### src/rtl/mux_scan_ctrl_if.sv
// mux_scan_ctrl_if: scan request, 4:1 mux select/return and frame handshake bundle
//   start, mode        scan request / single(0) or continuous(1) selection
//   sel, q_in          channel select to the downstream mux and its returned output
//   frame, frame_valid assembled 4-bit frame and its valid flag
//   frame_ready        consumer accept
//   busy, overrun      scanning status and sticky overwrite flag
// master: the scan controller; slave: the requester/consumer and mux side.
interface mux_scan_ctrl_if;
    logic       start;
    logic       mode;
    logic [1:0] sel;
    logic       q_in;
    logic [3:0] frame;
    logic       frame_valid;
    logic       frame_ready;
    logic       busy;
    logic       overrun;
    modport master (
        input  start, mode, q_in, frame_ready,
        output sel, frame, frame_valid, busy, overrun
    );
    modport slave (
        output start, mode, q_in, frame_ready,
        input  sel, frame, frame_valid, busy, overrun
    );
endinterface

### src/rtl/mux_scan_ctrl.sv
// mux_scan_ctrl: steps a 4:1 mux through its channels and assembles q_in samples into frames
//   clk      system clock, rising edge
//   reset_n  asynchronous active-low reset
//   bus      mux_scan_ctrl_if.master (start/mode in, sel/q_in mux loop, frame handshake, busy/overrun)
//   DWELL    cycles spent on each channel before sampling, 1..15
module mux_scan_ctrl #(
    parameter int DWELL = 4
) (
    input  logic                  clk,
    input  logic                  reset_n,
    mux_scan_ctrl_if.master       bus
);
    typedef enum logic {IDLE, SCAN} state_t;
    localparam logic [3:0] LAST = 4'(DWELL - 1);
    state_t     state_q, state_d;
    logic [3:0] cnt_q, cnt_d;
    logic [2:0] sh_q, sh_d;
    logic [1:0] sel_q, sel_d;
    logic       cont_q, cont_d;
    logic       stop_q, stop_d;
    logic [3:0] frame_q, frame_d;
    logic       fv_q, fv_d;
    logic       ovr_q, ovr_d;
    logic       samp, done;
    assign samp = (state_q == SCAN) && (cnt_q == LAST);
    assign done = samp && (sel_q == 2'd3);
    always_comb begin
        state_d = state_q;
        cnt_d   = cnt_q;
        sh_d    = sh_q;
        sel_d   = sel_q;
        cont_d  = cont_q;
        stop_d  = stop_q;
        frame_d = frame_q;
        fv_d    = fv_q;
        ovr_d   = ovr_q;
        if (fv_q && bus.frame_ready)
            fv_d = 1'b0;
        if (state_q == IDLE) begin
            if (bus.start) begin
                state_d = SCAN;
                cnt_d   = 4'd0;
                sel_d   = 2'd0;
                cont_d  = bus.mode;
                stop_d  = 1'b0;
                ovr_d   = 1'b0;
            end
        end else begin
            cnt_d = samp ? 4'd0 : cnt_q + 4'd1;
            if (bus.start && cont_q)
                stop_d = 1'b1;
            // Samples shift in from the top, so channel 0 ends up in sh_q[0].
            if (samp) begin
                sh_d  = {bus.q_in, sh_q[2:1]};
                sel_d = sel_q + 2'd1;
            end
            // A completing frame wins over a same-edge accept: valid stays set.
            if (done) begin
                frame_d = {bus.q_in, sh_q};
                fv_d    = 1'b1;
                if (fv_q && !bus.frame_ready)
                    ovr_d = 1'b1;
                if (!cont_q || stop_q) begin
                    state_d = IDLE;
                    sel_d   = 2'd0;
                    stop_d  = 1'b0;
                end
            end
        end
    end
    always_ff @(posedge clk or negedge reset_n) begin
        if (!reset_n) begin
            state_q <= IDLE;
            cnt_q   <= 4'd0;
            sh_q    <= 3'd0;
            sel_q   <= 2'd0;
            cont_q  <= 1'b0;
            stop_q  <= 1'b0;
            frame_q <= 4'd0;
            fv_q    <= 1'b0;
            ovr_q   <= 1'b0;
        end else begin
            state_q <= state_d;
            cnt_q   <= cnt_d;
            sh_q    <= sh_d;
            sel_q   <= sel_d;
            cont_q  <= cont_d;
            stop_q  <= stop_d;
            frame_q <= frame_d;
            fv_q    <= fv_d;
            ovr_q   <= ovr_d;
        end
    end
    assign bus.sel         = sel_q;
    assign bus.frame       = frame_q;
    assign bus.frame_valid = fv_q;
    assign bus.busy        = (state_q == SCAN);
    assign bus.overrun     = ovr_q;
endmodule

### src/flat_wrapper.sv
// flat-port wrapper written by rule: the top's interface ports become plain ports
module mux_scan_ctrl_flat 
#(
    parameter int DWELL = 4
)
  (clk, reset_n, bus_start, bus_mode, bus_q_in, bus_frame_ready, bus_sel, bus_frame, bus_frame_valid, bus_busy, bus_overrun);
  mux_scan_ctrl_if bus_i ();
  input  logic clk;
  input  logic reset_n;
  input wire logic [$bits(bus_i.start)-1:0] bus_start;
  input wire logic [$bits(bus_i.mode)-1:0] bus_mode;
  input wire logic [$bits(bus_i.q_in)-1:0] bus_q_in;
  input wire logic [$bits(bus_i.frame_ready)-1:0] bus_frame_ready;
  output wire logic [$bits(bus_i.sel)-1:0] bus_sel;
  output wire logic [$bits(bus_i.frame)-1:0] bus_frame;
  output wire logic [$bits(bus_i.frame_valid)-1:0] bus_frame_valid;
  output wire logic [$bits(bus_i.busy)-1:0] bus_busy;
  output wire logic [$bits(bus_i.overrun)-1:0] bus_overrun;
  assign bus_i.start = bus_start;
  assign bus_i.mode = bus_mode;
  assign bus_i.q_in = bus_q_in;
  assign bus_i.frame_ready = bus_frame_ready;
  assign bus_sel = bus_i.sel;
  assign bus_frame = bus_i.frame;
  assign bus_frame_valid = bus_i.frame_valid;
  assign bus_busy = bus_i.busy;
  assign bus_overrun = bus_i.overrun;
  mux_scan_ctrl #(.DWELL(DWELL)) u_core (.clk(clk), .reset_n(reset_n), .bus(bus_i));
endmodule
### config.mk
export PLATFORM = asap7
export DESIGN_NAME = mux_scan_ctrl_flat
export DESIGN_NICKNAME = d
export VERILOG_FILES = /design/src/rtl/mux_scan_ctrl_if.sv /design/src/rtl/mux_scan_ctrl.sv /design/src/flat_wrapper.sv
export SDC_FILE = /design/constraint.sdc
export NUM_CORES = 1
export LEC_CHECK = 0
export ABC_CLOCK_PERIOD_IN_PS = 270
export BUFFER_PORTS_ARGS = -buffer_cell BUFx4_ASAP7_75t_R
export CAP_MARGIN = 0
export CORE_MARGIN = 1.2
export CORE_UTILIZATION = 59
export CORNER = BC
export DETAILED_ROUTE_END_ITERATION = 10
export GPL_ROUTABILITY_DRIVEN = 0
export HOLD_SLACK_MARGIN = 15.0
export PLACE_DENSITY = 0.93
export SLEW_MARGIN = 20
export SYNTH_ARGS = -nofsm -noshare
export SYNTH_HDL_FRONTEND = slang
export SYNTH_SLANG_ARGS = --single-unit
export TNS_END_PERCENT = 1
### constraint.sdc
# times in ps, capacitances in fF
create_clock -name clk -period 270 [get_ports clk]
set_input_delay 13.5 -clock clk [delete_from_list [all_inputs] [get_ports clk]]
set_output_delay 13.5 -clock clk [all_outputs]
set_load 2 [all_outputs]
### asap7_excerpts/config.mk
# Excerpt of asap7/config.mk
# A value set with ?= is a default, which the design's own settings replace.
export DONT_USE_CELLS          = *x1p*_ASAP7* *xp*_ASAP7*
export DONT_USE_CELLS          += SDF* ICG*
export IO_PLACER_H             ?= M4
export IO_PLACER_V             ?= M5
export MIN_ROUTING_LAYER       ?= M2
export MIN_CLK_ROUTING_LAYER   ?= M4
export MAX_ROUTING_LAYER       ?= M7
### asap7_excerpts/tech.lef
# Excerpt of asap7/lef/asap7_tech_1x_201209.lef
LAYER M2
  TYPE ROUTING ;
  DIRECTION HORIZONTAL ;
  WIDTH 0.018 ;
  PITCH 0.045 0.036 ;
END M2
LAYER M3
  TYPE ROUTING ;
  DIRECTION VERTICAL ;
  PITCH 0.036 ;
  WIDTH 0.018 ;
END M3
LAYER M4
  TYPE ROUTING ;
  DIRECTION HORIZONTAL ;
  PITCH 0.048 ;
  WIDTH 0.024 ;
END M4
LAYER M5
  TYPE ROUTING ;
  DIRECTION VERTICAL ;
  PITCH 0.048 ;
  WIDTH 0.024 ;
END M5
LAYER M6
  TYPE ROUTING ;
  DIRECTION HORIZONTAL ;
  PITCH 0.064 ;
  WIDTH 0.032 ;
END M6
LAYER M7
  TYPE ROUTING ;
  DIRECTION VERTICAL ;
  PITCH 0.064 ;
  WIDTH 0.032 ;
  TYPE ROUTING ;
  DIRECTION VERTICAL ;
END M7
# Excerpt of asap7/lef/asap7sc7p5t_28_R_1x_220121a.lef
SITE asap7sc7p5t
  CLASS CORE ;
  SIZE 0.054 BY 0.270 ;
END asap7sc7p5t
### asap7_excerpts/setRC.tcl
# Excerpt of asap7/setRC.tcl
# Resistance in kohm and capacitance in fF, per um of wire. Final timing uses extracted values instead.
set_layer_rc -layer M2 -resistance 4.62311E-02 -capacitance 1.84542E-01
set_layer_rc -layer M3 -resistance 3.63251E-02 -capacitance 1.53955E-01
set_layer_rc -layer M4 -resistance 2.03083E-02 -capacitance 1.89434E-01
set_layer_rc -layer M5 -resistance 1.93005E-02 -capacitance 1.71593E-01
set_layer_rc -layer M6 -resistance 1.18619E-02 -capacitance 1.76146E-01
set_layer_rc -layer M7 -resistance 1.25311E-02 -capacitance 1.47030E-01
set_wire_rc -signal -resistance 3.23151E-02 -capacitance 1.73323E-01
set_wire_rc -clock -resistance 5.13971E-02 -capacitance 1.44549E-01
### asap7_excerpts/cells.lib
/* An excerpt, not the whole library; the values are those that the flow read. Cells: for some kinds
   of gate, the type with the most instances after synthesis of run 1. Some cells of the worst setup
   path after synthesis of run 1 are included. Some of that path's arcs have their delay table, in
   full. All files have the units and conditions of the first. Everything else is left out. */
/* asap7/lib/NLDM/asap7sc7p5t_INVBUF_RVT_FF_nldm_220122.lib.gz */
library (asap7sc7p5t_INVBUF_RVT_FF_nldm_211120) {
  delay_model : table_lookup;
  capacitive_load_unit (1,ff);
  leakage_power_unit : "1pW";
  time_unit : "1ps";
  voltage_unit : "1V";
  input_threshold_pct_fall : 50;
  input_threshold_pct_rise : 50;
  nom_temperature : 0;
  nom_voltage : 0.77;
  output_threshold_pct_fall : 50;
  output_threshold_pct_rise : 50;
  slew_lower_threshold_pct_fall : 10;
  slew_lower_threshold_pct_rise : 10;
  slew_upper_threshold_pct_fall : 90;
  slew_upper_threshold_pct_rise : 90;
  operating_conditions (PVT_0P77V_0C) {
    process : 1;
    temperature : 0;
    voltage : 0.77;
  }
  cell (INVx1_ASAP7_75t_R) {
    area : 0.04374;
    leakage_power () {
      value : 32.6162;
    }
    pin (Y) {
      direction : output;
      function : "!A";
    }
    pin (A) {
      direction : input;
      capacitance : 0.683716;
    }
  }
}
/* asap7/lib/NLDM/asap7sc7p5t_OA_RVT_FF_nldm_211120.lib.gz */
library (asap7sc7p5t_OA_RVT_FF_nldm_211120) {
  cell (OA21x2_ASAP7_75t_R) {
    area : 0.10206;
    leakage_power () {
      value : 118.393;
    }
    pin (Y) {
      direction : output;
      function : "(A1 * B) + (A2 * B)";
    }
    pin (A1) {
      direction : input;
      capacitance : 0.618357;
    }
    pin (A2) {
      direction : input;
      capacitance : 0.64849;
    }
    pin (B) {
      direction : input;
      capacitance : 0.636321;
    }
  }
}
/* asap7/lib/NLDM/asap7sc7p5t_SIMPLE_RVT_FF_nldm_211120.lib.gz */
library (asap7sc7p5t_SIMPLE_RVT_FF_nldm_250407) {
  lu_table_template (delay_template_7x7) {
    variable_1 : input_net_transition;
    variable_2 : total_output_net_capacitance;
  }
  cell (NAND2x1_ASAP7_75t_R) {
    area : 0.08748;
    cell_leakage_power : 73.0228;
    leakage_power () {
      value : 73.0228;
    }
    pin (Y) {
      direction : output;
      function : "(!A) + (!B)";
    }
    pin (A) {
      direction : input;
      capacitance : 1.07898;
    }
    pin (B) {
      direction : input;
      capacitance : 1.08055;
    }
  }
  cell (OR4x1_ASAP7_75t_R) {
    area : 0.10206;
    pin (Y) {
      direction : output;
      function : "(A) + (B) + (C) + (D)";
      timing () {
        related_pin : "C";
        timing_sense : positive_unate;
        timing_type : combinational;
        cell_fall (delay_template_7x7) {
          index_1 ("5, 10, 20, 40, 80, 160, 320");
          index_2 ("0.72, 1.44, 2.88, 5.76, 11.52, 23.04, 46.08");
          values ( \
            "25.011, 27.8934, 32.5978, 40.5182, 54.6336, 81.568, 134.871", \
            "25.9044, 28.7735, 33.4832, 41.4054, 55.5268, 82.4623, 135.765", \
            "27.6714, 30.5369, 35.2469, 43.1719, 57.2928, 84.2386, 137.544", \
            "30.6466, 33.6204, 38.3894, 46.3987, 60.5524, 87.5018, 140.802", \
            "35.292, 38.3431, 43.2666, 51.441, 65.8672, 92.9728, 146.29", \
            "43.4682, 46.7068, 51.8352, 60.2463, 74.8031, 102.075, 155.58", \
            "58.0273, 61.5575, 67.1063, 75.9418, 90.8791, 118.162, 171.656" \
          );
        }
      }
    }
    pin (A) {
      direction : input;
      capacitance : 0.65693;
    }
    pin (B) {
      direction : input;
      capacitance : 0.613645;
    }
    pin (C) {
      direction : input;
      capacitance : 0.612334;
    }
    pin (D) {
      direction : input;
      capacitance : 0.630443;
    }
  }
}
/* asap7/lib/NLDM/asap7sc7p5t_SEQ_RVT_FF_nldm_220123.lib */
library (asap7sc7p5t_SEQ_RVT_FF_nldm_220123) {
  lu_table_template (delay_template_7x7) {
    variable_1 : input_net_transition;
    variable_2 : total_output_net_capacitance;
  }
  cell (DFFASRHQNx1_ASAP7_75t_R) {
    area : 0.37908;
    leakage_power () {
      value : 190.671;
    }
    pin (QN) {
      direction : output;
      function : "IQN";
      timing () {
        related_pin : "CLK";
        timing_sense : non_unate;
        timing_type : rising_edge;
        cell_fall (delay_template_7x7) {
          index_1 ("5, 10, 20, 40, 80, 160, 320");
          index_2 ("0.72, 1.44, 2.88, 5.76, 11.52, 23.04, 46.08");
          values ( \
            "36.5224, 40.4407, 46.7566, 56.3899, 71.9257, 99.6584, 153.253", \
            "38.0546, 41.9779, 48.2945, 57.9249, 73.4601, 101.169, 154.744", \
            "40.8568, 44.7739, 51.0991, 60.73, 76.2625, 103.966, 157.508", \
            "45.0069, 48.9207, 55.2367, 64.8754, 80.4174, 108.155, 161.747", \
            "50.5199, 54.4289, 60.7485, 70.3828, 85.9414, 113.695, 167.257", \
            "57.7569, 61.6462, 67.9493, 77.5765, 93.1119, 120.851, 174.49", \
            "66.8251, 70.6945, 76.9778, 86.5942, 102.135, 129.85, 183.41" \
          );
        }
      }
    }
    pin (CLK) {
      direction : input;
      capacitance : 0.503152;
    }
    pin (D) {
      direction : input;
      capacitance : 0.623429;
    }
    pin (RESETN) {
      direction : input;
      capacitance : 0.802909;
    }
    pin (SETN) {
      direction : input;
      capacitance : 1.16446;
    }
    ff (IQN,IQNN) {
      clear : "!SETN";
      clocked_on : "CLK";
      next_state : "!D";
      preset : "!RESETN";
    }
  }
}
Word level (Yosys, flattened, before mapping)
Index checks and enable logic that the tools add are counted.
{"block": "totals", "regBits": 18, "inputBits": 6, "out_inout_bits": 9, "wordCells": 52}
{"block": "classes", "add_sub_neg": 2, "eq_ne": 4, "muxes": 23, "n_bitwise": 1, "reduce_logical": 13}
{"cell": "1-bit 2-to-1 mux", "n": 15}
{"cell": "4-bit 2-to-1 mux", "n": 3}
{"cell": "2-bit 2-to-1 mux", "n": 5}
{"cell": "2-bit AND reduction", "n": 3}
{"cell": "1-bit logical AND", "n": 5}
{"cell": "4-bit by 1-bit adder with 4-bit output (second input constant)", "n": 1}
{"cell": "4-bit by 2-bit == test with 1-bit output (second input constant)", "n": 1}
{"cell": "2-bit != test (second input constant)", "n": 2}
{"cell": "3-bit AND reduction", "n": 1}
{"cell": "2-bit by 1-bit adder with 2-bit output (second input constant)", "n": 1}
{"cell": "2-bit == test (second input constant)", "n": 1}
{"cell": "1-bit zero test", "n": 2}
{"cell": "2-bit nonzero test", "n": 1}
{"cell": "1-bit logical OR", "n": 1}
{"cell": "1-bit inverter", "n": 1}

Logic depth before layout (Yosys ltp)
Gate-level depths: netlist of run 1.
{"block": "depth", "ltp_word": 6, "ltp_mapped": 6, "ltp_nobuf": 4}

Worst setup path after synthesis of run 1
Ideal clock, no wire load.
{"block": "synth_timing", "kind": "register to register", "from": "reg u_core.cnt_q[0]", "to": "reg u_core.frame_q[1] (netlist: u_core.bus.frame[1])", "setup_ps": 14.6, "arrival_ps": 158.1, "required_ps": 255.4, "setup_slack_ps": 97.3, "stages_incl_launch_ff": 6, "path_buffers": 1, "synth_period_minus_slack_ps": 172.7, "cell_sequence": "DFFASRHQNx1 -> OR4x1 -> OR4x1 -> BUFx6f -> NAND2x1 -> OA21x2"}
{"block": "synth_between", "elab_chain_len": 4}
{"item": "start, declared", "line": "mux_scan_ctrl.sv:16", "text": "logic [3:0] cnt_q, cnt_d;"}
{"item": "start signal, assigned", "line": "mux_scan_ctrl.sv:84", "text": "cnt_q <= cnt_d;"}
{"item": "4-bit by 2-bit == test with 1-bit output", "line": "mux_scan_ctrl.sv:25", "text": "assign samp = (state_q == SCAN) && (cnt_q == LAST);"}
{"item": "1-bit logical AND", "line": "mux_scan_ctrl.sv:25"}
{"item": "1-bit logical AND", "line": "mux_scan_ctrl.sv:26", "text": "assign done = samp && (sel_q == 2'd3);"}
{"item": "2-bit AND reduction (no line)"}
{"item": "end signal, assigned", "line": "mux_scan_ctrl.sv:89", "text": "frame_q <= frame_d;"}
{"item": "end, declared", "line": "mux_scan_ctrl.sv:21", "text": "logic [3:0] frame_q, frame_d;"}
Every way passes these cells.
A chain may end at the register's enable or synchronous reset.

Worst setup path in the final report of run 1
Same ends and word-level chain as after synthesis.

The excerpt's cells in the synthesized netlist of run 1
{"cell": "DFFASRHQNx1", "n": 18, "area_um2": 6.823}
{"cell": "INVx1", "n": 16, "area_um2": 0.700}
{"cell": "NAND2x1", "n": 10, "area_um2": 0.875}
{"cell": "OA21x2", "n": 7, "area_um2": 0.714}
{"cell": "OR4x1", "n": 2, "area_um2": 0.204}
{"cell": "types not in the excerpt (19)", "n": 32, "area_um2": 3.280}
{"cell": "all cells", "n": 85, "area_um2": 12.597}

Cell delays on the worst setup path before layout of run 1
Ideal clock, no wire load.
{"block": "synth_launch", "kind": "register to register", "launch_clk_at_ps": 0.0}
{"cell": "DFFASRHQNx1", "arc": "CLK to QN", "edge_in_out": "rise to fall", "in_slew_ps": 0.0, "fanout": 6, "output_load_fF": 4.62, "cell_delay_ps": 51.0}
{"cell": "OR4x1", "arc": "C to Y", "edge_in_out": "fall to fall", "in_slew_ps": 35.1, "fanout": 1, "output_load_fF": 0.63, "cell_delay_ps": 29.5}
{"cell": "OR4x1", "arc": "D to Y", "edge_in_out": "fall to fall", "in_slew_ps": 9.8, "fanout": 3, "output_load_fF": 2.90, "cell_delay_ps": 33.9}
{"cell": "BUFx6f", "arc": "A to Y", "edge_in_out": "fall to fall", "in_slew_ps": 20.8, "fanout": 10, "output_load_fF": 8.73, "cell_delay_ps": 19.7}
{"cell": "NAND2x1", "arc": "B to Y", "edge_in_out": "fall to rise", "in_slew_ps": 11.2, "fanout": 1, "output_load_fF": 0.64, "cell_delay_ps": 7.8}
{"cell": "OA21x2", "arc": "B to Y", "edge_in_out": "rise to rise", "in_slew_ps": 12.5, "fanout": 1, "output_load_fF": 0.62, "cell_delay_ps": 16.1}
{"block": "synth_capture", "arrival_ps": 158.1, "required_ps": 255.4, "setup_slack_ps": 97.3}

==> summary.txt, run 1 <==
Outcome = finished, final reports clean
Flop pwr share = 0.445
CP Capture Type = flop
Sequential area share after synthesis = 0.5417
Maximum clock rate = 5166 MHz
Crit-path leading delay family = simple AND/OR/NAND/NOR gates
Vias/cell = 5.650
CP startpoint kind = flop
Via count = 904
Fin crit period = 193.6 ps
Clock sinks = 18
Routed wl M4 = 22 um
Proportion of layout cells with a drive suffix above 1 = 0.3203
Die width = 7.020 um
FF-to-FF End = u_core.bus.frame[1]
Peak supply drop = 9.054 mV
Pin count of the biggest net entering global routing = 19
Area Growth Syn to Fin = 30.56%
Multi-input gate area = 4.593 um2
Leakage Power = 7.426 nW
Worst-path clk slew = 21 ps
Diode count = 0
DRC Markers = 0
Worst Setup EP = u_core.bus.frame[1]
# Max-Cap Violations = 0
Cts repair resizes = 0
Post-CTS Setup Inserts = 0
Switching power = 0.1757 mW
Worst setup path start = u_core.cnt_q[0]
Num rows = 16
Distinct cells, synth = 24
Clock tree root driver cell = BUFx2
Clock Latency Late Sink = 33 ps
Routed length on M3 = 106 um
Worst r2r path cells = 4
WL final = 217 um
Die ar. = 49.28 um2
Grt ovf = 0
Die H = 7.020 um
Skew final = 2.280 ps
CTS tree = built
Design area = 16.45 um2
Most used cell, CP = OR4x1
First-pass GRT wire length = 345 um
Layout Nets = 136
Synth Cell Area = 12.60 um2
Vias in the first global route = 813
CP Max Fanout = 12
CP Cell Sequence = OR4x1 -> OR4x1 -> NAND2x1 -> OA21x2
I/O Buffers = 14
Wl on M2 = 77 um
Initial Util = 0.6428
Final setup TNS = 0 ps
All-Layer GR Usage = 0.05561
Core area = 19.60 um2
Total CTS buffers = 3
WHS Path Cells = 4
Antenna Nets Post-Route = 0
Slowest cell on crit path = DFFASRHQNx1
Fill count = 87
Max-slew violation count = 0
Hold buffer count at cts = 11
Arrival time worst endpoint = 214 ps
Comb power frac = 0.463
Hold WC Path Type = primary input to flop
Sequential cell area = 6.823 um2
DP Area = 15.35 um2
Worst EP required = 290 ps
Drt first pass iters = 2
Yosys warning count = 1
Relative slew slack = 0.7567
Setup CP Type = flop to flop
Number of synthesized register bits = 18
Cell count after synthesis = 85
Power density cells = 29,170 mW/mm2
Net Sw Frac = 0.3663
Clock Power Share = 0.093
Hpwl dp = 150.7 um
Clock buffer depth = 2
Most frequent cells in the layout = DFFASRHQNx1, TIEHIx1, INVx1
Final hold vios = 0
Drt initial violations = 10
RSZ-0062 raised after global routing = false
Synthesized area per cell = 0.1482 um2
Reg-to-reg startpoint = u_core.cnt_q[0]
Io pins = 15
Final worst-path cycle share = 0.7170
Int Power = 0.3040 mW
Per-cell routed wire length = 1.356 um
CP bufs+invs = 0
H-tree depth = 1
Final Setup Violations = 0
Critical path depth in cells = 4
Crit path largest cell delay = 59 ps
Slew @ Worst Pin = 77.85 ps
Internal reg-to-reg setup slack = 76 ps
-- logic make-up after synthesis --
kind of cell / count (synthesis) / synth area share
flip-flops: 18 / 0.5417
AO/OA/AOI/OAI: 20 / 0.1655
AND/OR/NAND/NOR: 25 / 0.1863
buffers and inverters: 20 / 0.09028
other: 1 / 0.003472
XOR/XNOR: 1 / 0.01273
-- cell type report --
cell class                 count  share of cell area
timing repair buffer          26              0.1401
clock buffer                   3             0.01330
sequential                    18              0.4149
inverter                      17             0.04787
tap                           32             0.05674
multi-input combinational     46              0.2793
tie                           18             0.04787
-- how the worst min path moves through the flow --
stage                     startpoint              end  slack [ps]
final                       bus_mode    u_core.cont_q          21
after detailed placement     reset_n  u_core.cnt_q[3]          23
after global placement       reset_n  u_core.cnt_q[3]          23
after CTS                  bus_start  u_core.cnt_q[1]          16
after floorplan              reset_n  u_core.bus.busy          -3
after global routing        bus_mode    u_core.cont_q          20
-- sequential cells by signal, indices dropped and copies added (netlist names) --
signal                  count
u_core.stop_q               1
u_core.bus.busy             1
u_core.cont_q               1
u_core.bus.frame_valid      1
u_core.cnt_q                4
u_core.bus.frame            4
u_core.sh_q                 3
u_core.bus.overrun          1
u_core.bus.sel              2
-- worst reg2reg max path, stage delays in order (launching register included) --
cell	delay [ps]
DFFASRHQNx1	59
OR4x1	31
OR4x1	55
NAND2x1	19
OA21x2	18
-- cells in the mapped netlist, drive strengths merged --
cell type,instances,area share
DFFASRHQN,18,0.54
INV,17,0.063
NAND2,10,0.069
AO21,7,0.049
OA21,7,0.057
NOR2,4,0.028
BUF,3,0.028
OAI21,3,0.028
AND2,2,0.014
AND4,2,0.016
OR4,2,0.016
AND3,1,0.0069
AO221,1,0.012
AO32,1,0.0093
NOR3,1,0.013
OAI22,1,0.012
OR2,1,0.0069
OR3,1,0.0069
OR5,1,0.0093
TIEHI,1,0.0035
XNOR2,1,0.013
-- metal layers --
layer,up-vias,track usage,part of all wire
M1,341,-,-
M2,484,0.1206,0.35
M3,65,0.1029,0.49
M4,14,0.01682,0.10
M5,0,0.03538,0.051
M6,0,0,0
M7,-,0,0
-- per-stage QoR --
stage               setup slack (ps)  instances  power (mW)  utilization  hold slack (ps)
floorplan                      97.28        102      0.3785            -           -3.404
global placement               84.25        145      0.4275       0.7835            22.75
detailed placement             82.81        145      0.4325       0.7835            22.80
CTS                            78.96        159      0.4790       0.8356            15.66
global route                   72.70        160      0.4945       0.8393            20.25
finish                         76.41        160      0.4797       0.8393            21.05
-- power groups by stage --
stage | combinational (mW) | sequential [mW] | clock (mW)
final | 0.222 | 0.213 | 0.0444
after CTS | 0.222 | 0.213 | 0.0445
after floorplan | 0.172 | 0.206 | 0
after global routing | 0.231 | 0.216 | 0.0472
after global placement | 0.213 | 0.215 | 0
after detailed placement | 0.217 | 0.216 | 0
No activity file was read; power rests on OpenSTA's default activity.
==> inputs of run 2 (changes only) <==
ABC_AREA = 1   (was not set)
ABC_CLOCK_PERIOD_IN_PS = 170   (was 270)
CORE_UTILIZATION = 51   (was 59)
PLACE_DENSITY = 0.85   (was 0.93)
clock period = 170 ps   (was 270 ps; I/O delays follow)
==> run 2 against run 1 <==
Against the previous run: routed wire length grew 0.92%; clock power grew 57%; power grew 83%; area after synthesis grew 18%; synthesized cell count grew 21%; setup slack lost 62 ps; core utilization shrank 14 points; design area grew 16%; first-iteration DRC count grew to 4.6 times the previous value; register-to-register slack lost 62 ps; fmax grew 24%.
==> summary.txt, run 2 <==
Outcome = finished, final reports clean
Relative slew slack = 0.8151 (+0.05839)
Synth Cell Area = 14.81 um2 (+18%)
All-Layer GR Usage = 0.05207 (-0.003542)
Post-Layout Cell Count = 189 (+18%)
Hpwl dp = 179.8 um (+19%)
CTS tree = built
Flop pwr share = 0.364 (-0.081)
Slew @ Worst Pin = 59.17 ps (-18.68 ps)
Fin crit period = 155.6 ps (-38.04 ps)
Final hold vios = 0 (unchanged)
Clock sinks = 18 (unchanged)
Cell count after synthesis = 103 (+21%)
DRC Markers = 0 (unchanged)
Final worst-path cycle share = 0.9150 (+0.1980)
CP startpoint kind = flop
Die H = 7.789 um (+11%)
Grt ovf = 0 (unchanged)
First-pass GRT wire length = 404 um (+17%)
Largest area contributor in the netlist = DFFASRHQNx1
Int Power = 0.4911 mW (+62%)
Most frequent cells after synthesis = INVx1, DFFASRHQNx1, NAND2x1
Io pins = 15 (unchanged)
Arrival time worst endpoint = 176 ps (-38 ps)
Proportion of layout cells with a drive suffix above 1 = 0.3113 (-0.009054)
Setup CP Type = flop to flop
Core area = 27.43 um2 (+40%)
RSZ-0062 raised after global routing = false
Final Setup Violations = 0 (unchanged)
Most frequent cells in the layout = INVx1, DFFASRHQNx1, TIEHIx1
Drt first pass iters = 2 (unchanged)
Leakage Power = 9.149 nW (+23%)
Diode count = 0 (unchanged)
Fill count = 152 (+75%)
Hold Startpoint = bus_q_in
Hold WS = 19.36 ps (-1.695 ps)
WL final = 219 um (+0.92%)
Sequential area share after synthesis = 0.4606 (-0.08104)
Simple-gate share of the synthesized area = 0.3051 (+0.1188)
Post-CTS Setup Inserts = 0 (unchanged)
H-tree depth = 1 (unchanged)
Clock Latency Late Sink = 32 ps (about the same)
Compound-cell area share of the yosys netlist = 0.1339 (-0.03165)
Distinct cells, synth = 20 (-17%)
Peak supply drop = 20.91 mV (+130%)
Clock buffer depth = 2 (unchanged)
Top-count cell post-synth = INVx1
Antenna Nets Post-Route = 0 (unchanged)
Vias/cell = 5.058 (-10%)
I/O Buffers = 14 (unchanged)
Area contributors post-synth = DFFASRHQNx1, OAI21x1, NAND2x1
Per-cell routed wire length = 1.159 um (-15%)
Number of synthesized register bits = 18 (unchanged)
Maximum clock rate = 6429 MHz (+24%)
Die ar. = 60.67 um2 (+23%)
Die width = 7.789 um (+11%)
Cell count after placement = 174 (+20%)
Initial Util = 0.5401 (-0.1027)
Worst EP required = 190 ps (-100 ps)
Synthesized area per cell = 0.1438 um2 (-3.0%)
Cts repair resizes = 0 (unchanged)
Pin count of the biggest net entering global routing = 19 (unchanged)
Layout Nets = 159 (+17%)
Skew final = 1.919 ps (-0.3611 ps)
Drt initial violations = 46 (+36)
Clock tree root driver cell = BUFx2
Net Sw Frac = 0.4404 (+0.07409)
Max-slew violation count = 0 (unchanged)
Total CTS buffers = 3 (unchanged)
Top cell type's share of synthesized area = 0.4606 (-0.08104)
Power density cells = 45,880 mW/mm2 (+57%)
Synthesized-area fraction occupied by adder cells = 0 (unchanged)
Dpl ws = 18.03 ps (-64.78 ps)
Sequential cell area = 6.823 um2 (unchanged)
Clock Power Share = 0.079 (-0.014)
# Max-Cap Violations = 0 (unchanged)
CP Max Fanout = 12 (unchanged)
Vias in the first global route = 985 (+21%)
Comb power frac = 0.556 (+0.093)
Num rows = 19 (+3)
Area Growth Syn to Fin = 29.14%
Fraction of registers with async set/reset = 1.000 (unchanged)
Setup WS post-layout = 14.45 ps (-61.96 ps)
Xor/xnor share of the synthesized area = 0 (-0.01273)
CP Capture Type = flop
Reg-to-reg startpoint = u_core.cnt_q[0]
Final setup TNS = 0 ps (unchanged)
Worst-path clk slew = 21 ps (about the same)
Via count = 956 (+5.8%)
Worst setup path start = u_core.cnt_q[0]
Main combinational cell family by area after synthesis = simple AND/OR/NAND/NOR gates
Hold buffer count at cts = 11 (unchanged)
Top_reg_cell synth = DFFASRHQNx1
Hold WC Path Type = primary input to flop
Multi-input gate area = 6.503 um2 (+42%)
Yosys warning count = 1 (unchanged)
Switching power = 0.3865 mW (+120%)
Most common cell after layout, fill and taps aside = INVx1
## run 2: kinds of logic after synthesis
logic type | Yosys count
buffers and inverters | 25
AND/OR/NAND/NOR | 41
AO/OA/AOI/OAI | 18
flip-flops | 18
other | 1
## run 2: critical path: stages, from the launching register on
cell and delay, ps:
DFFASRHQNx1 52, NOR2x2 18, NAND2x2 12, NOR2x2 30, NAND2x1 17, OAI21x1 11
## run 2: routing by layer
layer  routed length [um]  track usage
M2                     75       0.1062
M3                    119       0.1109
M4                     16      0.01667
M5                      8      0.01994
M6                      0            0
M7                      0            0
## run 2: through the flow
step / utilization / instance area [um2] / total power, mW
after floorplan: - / 15.56 / 0.7090
after global placement: 0.6576 / 18.04 / 0.8006
after detailed placement: 0.6576 / 18.04 / 0.8106
after CTS: 0.6948 / 19.06 / 0.8823
after global routing: 0.6975 / 19.13 / 0.9171
final: 0.6975 / 19.13 / 0.8776
## run 2: layout make-up
type / count / area share
Clock buffer: 3 / 0.01143
Tap cell: 38 / 0.05793
Inverter: 23 / 0.05412
Multi-Input combinational cell: 59 / 0.3399
Tie cell: 18 / 0.04116
Sequential cell: 18 / 0.3567
Timing Repair Buffer: 30 / 0.1387
## run 2: power groups by stage
stage               clock [mW]  sequential [mW]  combinational [mW]
global placement             0            0.323               0.478
floorplan                    0            0.326               0.383
finish                  0.0697            0.320               0.488
global route            0.0777            0.325               0.514
CTS                     0.0703            0.321               0.491
detailed placement           0            0.325               0.485
## run 2: worst paths after layout
| path | endpoint | slack (ps) | cells after the start |
|---|---|---|---|
| setup / recovery | u_core.bus.overrun | 14 | 5 |
| hold / removal | u_core.sh_q[2] | 19 | 5 |
| setup reg to reg | u_core.bus.overrun | 14 | 5 |
| hold reg to reg | u_core.sh_q[1] | 39 | 1 |
| max in group asynchronous | u_core.bus.sel[0] | 138 | 4 |
| min in group asynchronous | u_core.sh_q[1] | 20 | 4 |
==> inputs of run 3 (changes only) <==
ABC_AREA = not set   (was 1)
CORE_UTILIZATION = 50   (was 51)
==> run 3 against run 2 <==
Against the previous run: sequential cell count is the same; routed wire length rose by 4.1%; critical path type unchanged; sequential share of layout area increased by 3.3 points; critical path depth grew 1; highest routed layer unchanged; clock-buffer cell count rose by 1; global-route usage grew 0.30 points; non-clock buffer count grew 5; combinational power down 15%.
==> summary.txt, run 3 (same netlist as run 1, synthesis figures left out) <==
Initial Util = 0.5217 (-0.01838)
Clock buffer depth = 2 (unchanged)
Most used cell, CP = BUFx3
FF-to-FF End = u_core.bus.sel[1]
Gr busiest metal = M3
Grt ovf = 0 (unchanged)
Layout Nets = 145 (-8.8%)
# Max-Cap Violations = 0 (unchanged)
Vias/cell = 5.368 (+6.1%)
Final setup TNS = 0 ps (unchanged)
Fill count = 124 (-18%)
Skew final = 2.468 ps (+0.5491 ps)
Maximum clock rate = 6173 MHz (-4.0%)
Io pins = 15 (unchanged)
Final hold vios = 0 (unchanged)
Diode count = 0 (unchanged)
CP Capture Type = flop
Final worst-path cycle share = 0.9530 (+0.03797)
Pin count of the biggest net entering global routing = 19 (unchanged)
Setup WS post-layout = 7.992 ps (-6.455 ps)
Num rows = 18 (-1)
Worst EP required = 201 ps (+11 ps)
Drt initial violations = 8 (-83%)
RSZ-0062 raised after global routing = false
Hold Startpoint = bus_q_in
GR Layer Usage M3 = 0.1176 (+0.006648)
First-pass GRT wire length = 403 um (-0.25%)
CP Cell Sequence = BUFx3 -> NOR2x1 -> AND4x1 -> BUFx3 -> AO221x1 -> OAI21x1
Fin crit period = 162.0 ps (+6.455 ps)
GR Util M4 = 0.01665 (about the same)
WHS Path Cells = 4 (-1)
Proportion of layout cells with a drive suffix above 1 = 0.3768 (+0.06555)
Worst setup path start = u_core.cnt_q[0]
CP bufs+invs = 2 (+2)
Hold WS = 16.27 ps (-3.092 ps)
Power density cells = 47,500 mW/mm2 (+3.5%)
Clock Latency Late Sink = 33 ps (about the same)
DP Area = 16.17 um2 (-10%)
Total CTS buffers = 3 (unchanged)
Dpl ws = 3.358 ps (-14.68 ps)
Slowest cell on crit path = DFFASRHQNx1
Outcome = finished, final reports clean
Vias in the first global route = 935 (-5.1%)
Leakage Power = 8.379 nW (-8.4%)
Clock tree root driver cell = BUFx2
H-tree depth = 1 (unchanged)
CTS tree = built
CP startpoint kind = flop
CP Max Fanout = 5 (-7)
Relative slew slack = 0.8240 (+0.008866)
All-Layer GR Usage = 0.05507 (+0.002998)
Max-slew violation count = 0 (unchanged)
Internal reg-to-reg setup slack = 8 ps (-6 ps)
Worst-path clk slew = 23 ps (+2 ps)
Per-cell routed wire length = 1.310 um (+13%)
Clock sinks = 18 (unchanged)
Die width = 7.419 um (-4.8%)
Reg-to-reg startpoint = u_core.cnt_q[0]
Slew @ Worst Pin = 56.33 ps (-2.837 ps)
I/O Buffers = 14 (unchanged)
Arrival time worst endpoint = 193 ps (+18 ps)
Crit-path leading delay family = flip-flops
Hold path endpoint = u_core.sh_q[2]
Core area = 24.14 um2 (-12%)
Sequential cell area = 6.823 um2 (unchanged)
Final Setup Violations = 0 (unchanged)
WL final = 228 um (+4.1%)
Area Growth Syn to Fin = 39.12%
Die H = 7.419 um (-4.8%)
Most frequent cells in the layout = DFFASRHQNx1, TIEHIx1, INVx1, BUFx2, BUFx4
Peak supply drop = 16.74 mV (-20%)
Total power = 0.8324 mW (-5.1%)
Worst r2r path cells = 6 (+1)
Die ar. = 55.04 um2 (-9.3%)
M2 usage = 0.1114 (+0.005247)
Antenna Nets Post-Route = 0 (unchanged)
Multi-input gate area = 4.607 um2 (-29%)
Hpwl dp = 163.2 um (-9.2%)
Drt first pass iters = 3 (+1)
Hold WC Path Type = primary input to flop
DRC Markers = 0 (unchanged)
Crit path largest cell delay = 47 ps (-5 ps)
Via count = 934 (-2.3%)
Post-CTS Setup Inserts = 0 (unchanged)
Setup CP Type = flop to flop
Design area = 17.53 um2 (-8.4%)
[run 3: what timing repair did]
action / 4_1_cts / 5_1_grt
setup endpoints to repair: 1 / 0
hold endpoints to repair: 28 / 0
hold buffers: 13 / 0
gates resized for setup: 1 / 0
[run 3: report_power, final]
part	internal [mW]	switching, mW
registers	0.263	0.0533
logic	0.231	0.186
clock network	0.0503	0.0491
[run 3: through the flow]
stage,util,cells
2_1_floorplan,-,102
3_3_place_gp,0.6697,157
3_5_place_dp,0.6697,157
4_1_cts,0.7258,174
5_1_grt,0.7258,174
6_report,0.7258,174
[run 3: routing by layer]
layer,wire [um],share of wire,vias up
M1,-,-,360
M6,0,0,0
M5,9,0.039,0
M3,120,0.53,61
M4,19,0.083,14
M7,0,0,-
M2,78,0.34,499
[run 3: area by class of cell]
type                            instances  share of cell area
Clock buffer                            4             0.02246
Tie cell                               18             0.04493
Tap cell                               36             0.05990
Timing Repair Buffer                   35              0.1755
Inverter                               17             0.04493
Sequential cell                        18              0.3894
Multi-Input combinational cell         46              0.2629
[run 3: worst min-delay path: stages]
cell    delay (ps)
BUFx2           10
BUFx4           17
BUFx2           13
AO21x1          15
[run 3: worst max path at each step]
stage | end | cells after the start
after floorplan | u_core.bus.frame[1] | 5
after global placement | u_core.bus.frame_valid | 4
after detailed placement | u_core.bus.frame_valid | 4
after CTS | u_core.bus.sel[1] | 6
after global routing | u_core.bus.sel[1] | 6
final | u_core.bus.sel[1] | 6
